## config.mk

```make
export PLATFORM = ihp-sg13g2
export DESIGN_NAME = l1_cache
export DESIGN_NICKNAME = d
export VERILOG_FILES = /design/src/rtl/l1_cache_pkg.sv /design/src/rtl/l1_cache_control.sv /design/src/rtl/l1_cache.sv
export SDC_FILE = /design/constraint.sdc
export NUM_CORES = 2
export LEC_CHECK = 0
export BUFFER_PORTS_ARGS = -buffer_cell sg13g2_buf_2
export CORE_MARGIN = 20
export CORE_UTILIZATION = 65
export DETAILED_ROUTE_END_ITERATION = 6
export GPL_ROUTABILITY_DRIVEN = 0
export HOLD_SLACK_MARGIN = 0.05
export PLACE_DENSITY = 0.85
export SETUP_SLACK_MARGIN = 0.2
export SLEW_MARGIN = 20
export SYNTH_ARGS = -nofsm -noshare
export SYNTH_HDL_FRONTEND = slang
export SYNTH_SLANG_ARGS = --single-unit
```

## constraint.sdc

```tcl
create_clock -name clk -period 8.1 [get_ports clk]
set_input_delay 1.62 -clock clk [delete_from_list [all_inputs] [get_ports clk]]
set_output_delay 1.62 -clock clk [all_outputs]
set_load 0.02 [all_outputs]
```

## src/rtl/l1_cache_pkg.sv

```systemverilog
// Shared types and helpers for the direct-mapped L1 cache.
package l1_cache_pkg;
  localparam int C_S_BITS = 3;

  typedef logic [11-C_S_BITS:0] lc3b_c_tag;
  typedef logic [C_S_BITS-1:0]  lc3b_c_index;
  typedef logic [2:0]           lc3b_c_offset;
  typedef logic [127:0]         lc3b_c_block;
  typedef logic [15:0]          lc3b_pmem_addr;

  typedef enum logic [1:0] {
    ST_IDLE,
    ST_WRITEBACK,
    ST_FILL
  } cache_state_e;

  // Merge the enabled byte lanes of wdata into word w of a line.
  function automatic lc3b_c_block merge_word(input lc3b_c_block line, input lc3b_c_offset w,
                                             input logic [1:0] be, input logic [15:0] wdata);
    lc3b_c_block r;
    r = line;
    if (be[0]) r[{w, 4'b0000} +: 8] = wdata[7:0];
    if (be[1]) r[{w, 4'b1000} +: 8] = wdata[15:8];
    return r;
  endfunction
endpackage

```

## src/rtl/l1_cache_control.sv

```systemverilog
// Miss-handling FSM: IDLE serves hits, WRITEBACK evicts a dirty victim, FILL installs the line.
module cache_control
  import l1_cache_pkg::*;
(
  input  logic clk,
  input  logic reset,
  input  logic request,
  input  logic hit,
  input  logic dirty_victim,
  input  logic pmem_resp,
  output logic idle,
  output logic mem_resp,
  output logic pmem_read,
  output logic pmem_write,
  output logic load_line,
  output logic clr_dirty
);
  cache_state_e state_q, state_d;
  logic         gap_q, gap_d;

  always_ff @(posedge clk) begin
    if (reset) begin
      state_q <= ST_IDLE;
      gap_q   <= 1'b0;
    end else begin
      state_q <= state_d;
      gap_q   <= gap_d;
    end
  end

  always_comb begin
    state_d    = state_q;
    gap_d      = 1'b0;
    idle       = 1'b0;
    mem_resp   = 1'b0;
    pmem_read  = 1'b0;
    pmem_write = 1'b0;
    load_line  = 1'b0;
    clr_dirty  = 1'b0;
    case (state_q)
      ST_IDLE: begin
        idle = 1'b1;
        if (request) begin
          if (hit) mem_resp = 1'b1;
          else     state_d  = dirty_victim ? ST_WRITEBACK : ST_FILL;
        end
      end
      ST_WRITEBACK: begin
        pmem_write = 1'b1;
        if (pmem_resp) begin
          clr_dirty = 1'b1;
          gap_d     = 1'b1;
          state_d   = ST_FILL;
        end
      end
      ST_FILL: begin
        // First FILL cycle after a write-back is dead: strobes low, a lingering pmem_resp ignored.
        if (!gap_q) begin
          pmem_read = 1'b1;
          if (pmem_resp) begin
            load_line = 1'b1;
            state_d   = ST_IDLE;
          end
        end
      end
      default: state_d = ST_IDLE;
    endcase
  end
endmodule

```

## src/rtl/l1_cache.sv

```systemverilog
// Direct-mapped write-back/write-allocate L1: tag/data arrays and datapath muxes.
module l1_cache
  import l1_cache_pkg::*;
#(
  parameter int S_BITS = 3
) (
  input  logic         clk,
  input  logic         reset,
  input  logic [15:0]  mem_address,
  input  logic         mem_read,
  input  logic         mem_write,
  input  logic [1:0]   mem_byte_enable,
  input  logic [15:0]  mem_wdata,
  output logic [15:0]  mem_rdata,
  output logic         mem_resp,
  output logic [15:0]  pmem_address,
  output logic         pmem_read,
  output logic         pmem_write,
  output logic [127:0] pmem_wdata,
  input  logic [127:0] pmem_rdata,
  input  logic         pmem_resp
);
  localparam int NSETS = 1 << S_BITS;
  localparam int TAG_W = 12 - S_BITS;

  logic [NSETS-1:0]             valid_q, valid_d, dirty_q, dirty_d;
  logic [NSETS-1:0][TAG_W-1:0]  tag_q, tag_d;
  lc3b_c_block [NSETS-1:0]      data_q, data_d;
  logic [11:0]                  miss_addr_q, miss_addr_d;

  logic [TAG_W-1:0]  cur_tag;
  logic [S_BITS-1:0] cur_idx, live_idx;
  lc3b_c_offset      word;
  logic              idle, hit, dirty_victim, request;
  logic              load_line, clr_dirty, write_hit;
  logic              unused_addr_bit;

  assign unused_addr_bit = mem_address[0];

  // The line address is frozen while a miss is outstanding so a withdrawn
  // request still installs the line it started fetching.
  assign miss_addr_d = idle ? mem_address[15:4] : miss_addr_q;
  assign cur_tag     = miss_addr_d[11:S_BITS];
  assign cur_idx     = miss_addr_d[S_BITS-1:0];
  assign live_idx    = mem_address[3+S_BITS:4];
  assign word        = mem_address[3:1];

  assign request      = mem_read | mem_write;
  assign hit          = valid_q[cur_idx] && (tag_q[cur_idx] == cur_tag);
  assign dirty_victim = valid_q[cur_idx] && dirty_q[cur_idx];

  cache_control u_ctrl (
    .clk          (clk),
    .reset        (reset),
    .request      (request),
    .hit          (hit),
    .dirty_victim (dirty_victim),
    .pmem_resp    (pmem_resp),
    .idle         (idle),
    .mem_resp     (mem_resp),
    .pmem_read    (pmem_read),
    .pmem_write   (pmem_write),
    .load_line    (load_line),
    .clr_dirty    (clr_dirty)
  );

  assign write_hit = mem_resp && mem_write && !reset;

  always_comb begin
    valid_d = valid_q;
    dirty_d = dirty_q;
    tag_d   = tag_q;
    data_d  = data_q;
    if (write_hit && (mem_byte_enable != 2'b00)) begin
      data_d[cur_idx]  = merge_word(data_q[cur_idx], word, mem_byte_enable, mem_wdata);
      dirty_d[cur_idx] = 1'b1;
    end
    if (clr_dirty && !reset) dirty_d[cur_idx] = 1'b0;
    if (load_line && !reset) begin
      data_d[cur_idx]  = pmem_rdata;
      tag_d[cur_idx]   = cur_tag;
      valid_d[cur_idx] = 1'b1;
      dirty_d[cur_idx] = 1'b0;
    end
  end

  always_ff @(posedge clk) begin
    if (reset) begin
      valid_q <= '0;
      dirty_q <= '0;
    end else begin
      valid_q <= valid_d;
      dirty_q <= dirty_d;
    end
    tag_q       <= tag_d;
    data_q      <= data_d;
    miss_addr_q <= miss_addr_d;
  end

  always_comb begin
    pmem_address = '0;
    pmem_wdata   = '0;
    if (pmem_write) begin
      pmem_address = {tag_q[cur_idx], cur_idx, 4'b0000};
      pmem_wdata   = data_q[cur_idx];
    end else if (pmem_read) begin
      pmem_address = {cur_tag, cur_idx, 4'b0000};
    end
  end

  assign mem_rdata = data_q[live_idx][{word, 4'b0000} +: 16];
endmodule

```

# [After elaboration in Yosys (flattened, before gate mapping)]
# Index checks and enable logic that the tools add are counted.
[totals] input_bits=167 regBits=1127 output_inout_bits=163 word_cells=109
[classes] bitwise=6 n_reduce_logical=12 order_cmp=3 add_sub_neg=2 shifts=5 eq_ne=8 muxes=52
[op_table] cell="bitwise mux 1024 bit" count=2
[op_table] cell="two-way mux 1024 bit" count=2
[op_table] cell="two-way mux 128 bit" count=8
[op_table] cell="binary-select mux 128 bit (select 3 bit)" count=2
[op_table] cell="demux 128 bit (select 3 bit)" count=1
[op_table] cell="bitwise mux 128 bit" count=2
[op_table] cell="variable shift 8 x 9 -> 128 bit (first input constant)" count=2
[op_table] cell="indexed part select 8 x 9 -> 128 bit" count=2
[op_table] cell="indexed part select 128 x 8 -> 16 bit" count=1
[op_table] cell="bitwise mux 72 bit" count=1
[op_table] cell="two-way mux 16 bit" count=2
[op_table] cell="binary-select mux 9 bit (select 3 bit)" count=1
[op_table] cell="demux 9 bit (select 3 bit)" count=1
[op_table] cell="two-way mux 8 bit" count=3
[op_table] cell="two-way mux 9 bit" count=2
[op_table] cell="negator 7 -> 9 bit" count=2
[op_table] cell="AND 8 bit" count=2
[op_table] cell="bitwise OR 8 bit" count=2
[op_table] cell="two-way mux 1 bit" count=14
[op_table] cell="two-way mux 12 bit" count=1
[op_table] cell="two-way mux 2 bit" count=6
[op_table] cell="!= test 2 bit (second input constant)" count=5
[op_table] cell="== test 9 bit" count=1
[op_table] cell="logical AND 1 bit" count=8
[op_table] cell="13 further kinds" count=15

# [Logic depth before layout (Yosys ltp)]
[depth] ltp_word=21 depth_mapped=20 depth_no_buf=11

# [By module]
# A second synthesis with hierarchy kept.
[unflattened] cells_unflattened=6323 area_unflattened_um2=117455.5
[modules_own_cells] module="l1_cache" area_each_um2=117128.9 seq_area_each_um2=55063.4 cells_per_inst=6301 n_inst=1
[modules_own_cells] module="cache_control" area_each_um2=326.6 seq_area_each_um2=147.0 cells_per_inst=22 n_inst=1

# [Worst setup path after synthesis]
# No wires, ideal clock.
[synth_timing] path_type="input-to-output" from="input mem_address[4]" to="output mem_rdata[9]" arrival_ps=3349 t_required_ps=6480 n_path_buf=5 slack_ps=3131 stages=8 cell_sequence="buf_4 buf_4 buf_2 buf_1 buf_1 mux4_1 mux4_1 mux4_1"
[synth_between] elab_chain_cells=3
[synth_rtl] element="start: declaration" line="l1_cache.sv:9" rtl="input logic [15:0] mem_address,"
[synth_rtl] element="binary-select mux 128 bit (select 3 bit)" line="l1_cache.sv:111" rtl="assign mem_rdata = data_q[live_idx][{word, 4'b0000} +: 16];"
[synth_rtl] element="two-way mux 128 bit (implied by the code)" line="l1_cache.sv:111"
[synth_rtl] element="indexed part select 128 x 8 -> 16 bit" line="l1_cache.sv:111"
[synth_rtl] element="end: declaration" line="l1_cache.sv:14" rtl="output logic [15:0] mem_rdata,"
# Every way passes these cells. The select of a mux whose other input is x is not followed.

# [Final worst setup path]
[layout_timing] from="input mem_address[4]" to="output pmem_wdata[73]"
[layout_between] elab_chain_cells=4
[layout_rtl] element="two-way mux 12 bit" line="l1_cache.sv:42" rtl="assign miss_addr_d = idle ? mem_address[15:4] : miss_addr_q;"
[layout_rtl] element="binary-select mux 128 bit (select 3 bit)" line="l1_cache.sv:105" rtl="pmem_wdata = data_q[cur_idx];"
[layout_rtl] element="two-way mux 128 bit (implied by the code)" line="l1_cache.sv:105"
[layout_rtl] element="two-way mux 128 bit" line="l1_cache.sv:103" rtl="if (pmem_write) begin"
[layout_rtl] element="end: declaration" line="l1_cache.sv:19" rtl="output logic [127:0] pmem_wdata,"
# Every way passes these cells. The select of a mux whose other input is x is not followed.

==> metrics.csv <==
metric,value,unit
status,"finished, violations left",
failing checks,max-fanout violations,
TNS Setup,0,ns
Core ar.,225000,um^2
CTS tree,built,
H-tree level count,5,
Post-Place Worst Slack,1.54,ns
RSZ-0062 raised after global routing,false,
fin. max-slew vios,0,
max-fanout violation count,2,
crit path capture type,primary output,
maximum VDD drop,4.04,mV
Worst EP required,6.48,ns
crit path kind,in2out,
Crit path max-delay family,buffers and inverters,
routed vias,93939,
Hold Crit Class,reg2reg,
"setup slack, reg-to-reg",2.63,ns
first-pass GRT wire length,734,mm
DIE AREA,266000,um^2
Post-Synthesis Cells,9507,
wire length per cell,47.1,um
Worst-Margin Slew,1.21,ns
HPWL Detailed,397,mm
Placement Cell Area,153000,um^2
Final Core Density,72.4,%
GRT overflow,0,
Yosys reg bits,1127,
quantity of gates resized following cts,0,
Sink Count,1127,
hold path endpoint,tag_q[60],
root buf cell,buf_16,
antenna violations before repair,2,
initial core utilization,65.5,%
Routed WL,530,mm
CP max stage delay,0.37,ns
hold-fix buffers at CTS,0,
Pwr Density,127,nW/um^2
vias per cell,8.35,
Max Fclk,147,MHz
Die Y,516,um
Yosys cell types,38,
drt pass-1 iters,5,
NumNets Final,11405,
layout cell share with drive strength beyond 1,4.81,%
final setup margin,1.30,ns
Crit path top cell by count,buf_1,
max cap viols,0,
CP max-delay cell,buf_1,
CP bufs+invs,10,
Finished Layout Cells,11253,
critical path startpoint category,input port,
DR iter-0 viols,14030,
crit path max fanout,8,
clock-pin slew on the worst setup and hold paths,0.02,ns
post-route minimum period,6.80,ns
RR Startpoint,u_ctrl.state_q[1],
number of global-route vias before repair,83809,
crit share post-route,83.9,%
Ports,330,
"Clk Latency, worst-skew pair",0.43,ns
GRT Overall Usage,24.5,%
crit-path cells,"buf_2, inv_1, mux2_1, inv_1, buf_1, buf_1, and2_1, buf_1, buf_1, buf_1, buf_1, a22oi_1, nand4_1, and2_1, buf_2",
CTS Buf Count,190,
Die W,516,um
clk buf depth,4,
Crit path arrival time,5.18,ns
Leak,4930,nW
register area share after synthesis,37.5,%
worst clock skew,0.0141,ns
Min-Delay Path Depth,2,
mean post-synth cell area,15.5,um^2
Hold Startpoint,tag_q[60],
Syn-to-layout area delta,10.4,%
Register-to-Register Path Depth,17,
Tapcells,0,
# rows,125,
final hold viol count,0,
drt drc,0,
setup violators final,0,
cell area after layout,162000,um^2
reg2reg end,data_q[737],
final antenna-violating net count,0,
mapped cell area,147000,um^2
Placed Instances,11046,
Syn. warnings,1,
WP depth,15,
slew margin rel.,51.8,%
most common flop cell mapped by yosys,dfrbpq_1,
largest net degree at the start of global routing,17,
PortBufs,324,
# Post-CTS Setup Buffers,0,
[power by group]
group          internal (mW)  switching [mW]  total [mW]
combinational           1.66            2.89        4.55
sequential              9.63           0.879        10.5
clock                   3.65            1.91        5.56
total                   14.9            5.68        20.6
[cell usage in the layout (no fill, tap or decap), types with 56 or more instances in the layout]
master,synthesis,final
inv_1,56,57
buf_16,5,203
nand2b_1,56,56
buf_1,682,1588
mux2_1,203,203
a21oi_1,218,218
nor2b_1,60,60
and2_1,663,663
nand3_1,489,489
nor4_1,633,633
nand2_1,1198,1198
tiehi,1,1127
o21ai_1,1251,1251
buf_2,391,330
nand4_1,308,308
nor2_1,92,92
dfrbpq_1,1127,1127
or4_1,182,182
a22oi_1,1082,1082
mux4_1,303,303
[synth_stat cells (17+ instances only)]
cell type	n	area, um^2
o21ai_1	1251	11300
nand2_1	1198	8690
dfrbpq_1	1127	55200
a22oi_1	1082	11700
buf_1	682	4950
and2_1	663	6010
nor4_1	633	6890
nand3_1	489	4440
buf_2	391	3550
nand4_1	308	3350
mux4_1	303	11500
buf_4	254	3690
a21oi_1	218	1980
mux2_1	203	3680
or4_1	182	2640
buf_8	177	4170
nor2_1	92	668
nor2b_1	60	544
inv_1	56	305
nand2b_1	56	508
or2_1	21	191
a221oi_1	17	247
[per-layer routing]
layer	vias to the layer above	wire length [um]	share of wire [%]	GRT usage, %
Metal2	41832	180000	34	50.8
Metal1	38630	-	-	-
Metal5	-	22800	4.3	2.14
Metal4	1796	107000	20	8.78
Metal3	11681	219000	41	38.1
[worst max-delay path by stage]
stage / startpoint / endpoint / slack [ns]
after floorplan: mem_address[4] / mem_rdata[9] / 3.13
after global placement: mem_address[4] / pmem_wdata[81] / 1.63
after detailed placement: mem_address[4] / pmem_wdata[73] / 1.54
after CTS: mem_address[4] / pmem_wdata[73] / 1.53
after global routing: mem_address[4] / pmem_wdata[81] / 1.31
final: mem_address[4] / pmem_wdata[73] / 1.30
[layout make-up]
| type | count | area (um^2) |
|---|---|---|
| diodes | 3 | 16.3 |
| clock buffers | 203 | 9210 |
| repair buffers | 1919 | 14500 |
| fillers | 9886 | 62000 |
| multi-input cells | 6812 | 75000 |
| inverters | 57 | 312 |
| clock inverters | 1 | 5.44 |
| tie cells | 1131 | 8210 |
| flip-flops and latches | 1127 | 55200 |
[cells by family after synthesis]
kind of cell	synth area share, %
flops	37.5
buf+inv	11.5
other cells	0.00987
xor+xnor	0.0395
compound gates	17.3
mux	10.4
simple gates	23.3
[registers in the layout (all words and copies together), names as in the netlist]
register,flops
miss_addr_q,12
dirty_q,8
u_ctrl.state_q,2
tag_q,72
valid_q,8
data_q,1024
u_ctrl.gap_q,1
[worst reg2reg max path: cells and delay by family (launching register included)]
family,cells,stage delay [ns]
buffers and inverters,8,2.18
AND/OR/NAND/NOR,5,2.15
multiplexers,1,0.30
flip-flops,1,0.26
XOR/XNOR,1,0.23
AO/OA/AOI/OAI,2,0.20
[per-stage QoR]
stage	power [mW]	hold slack (ns)
CTS	20.2	0.284
global route	21.0	0.296
finish	20.6	0.284
detailed placement	14.7	0.277
floorplan	13.4	0.262
global placement	14.5	0.272
No activity file was read; power rests on OpenSTA's default activity.
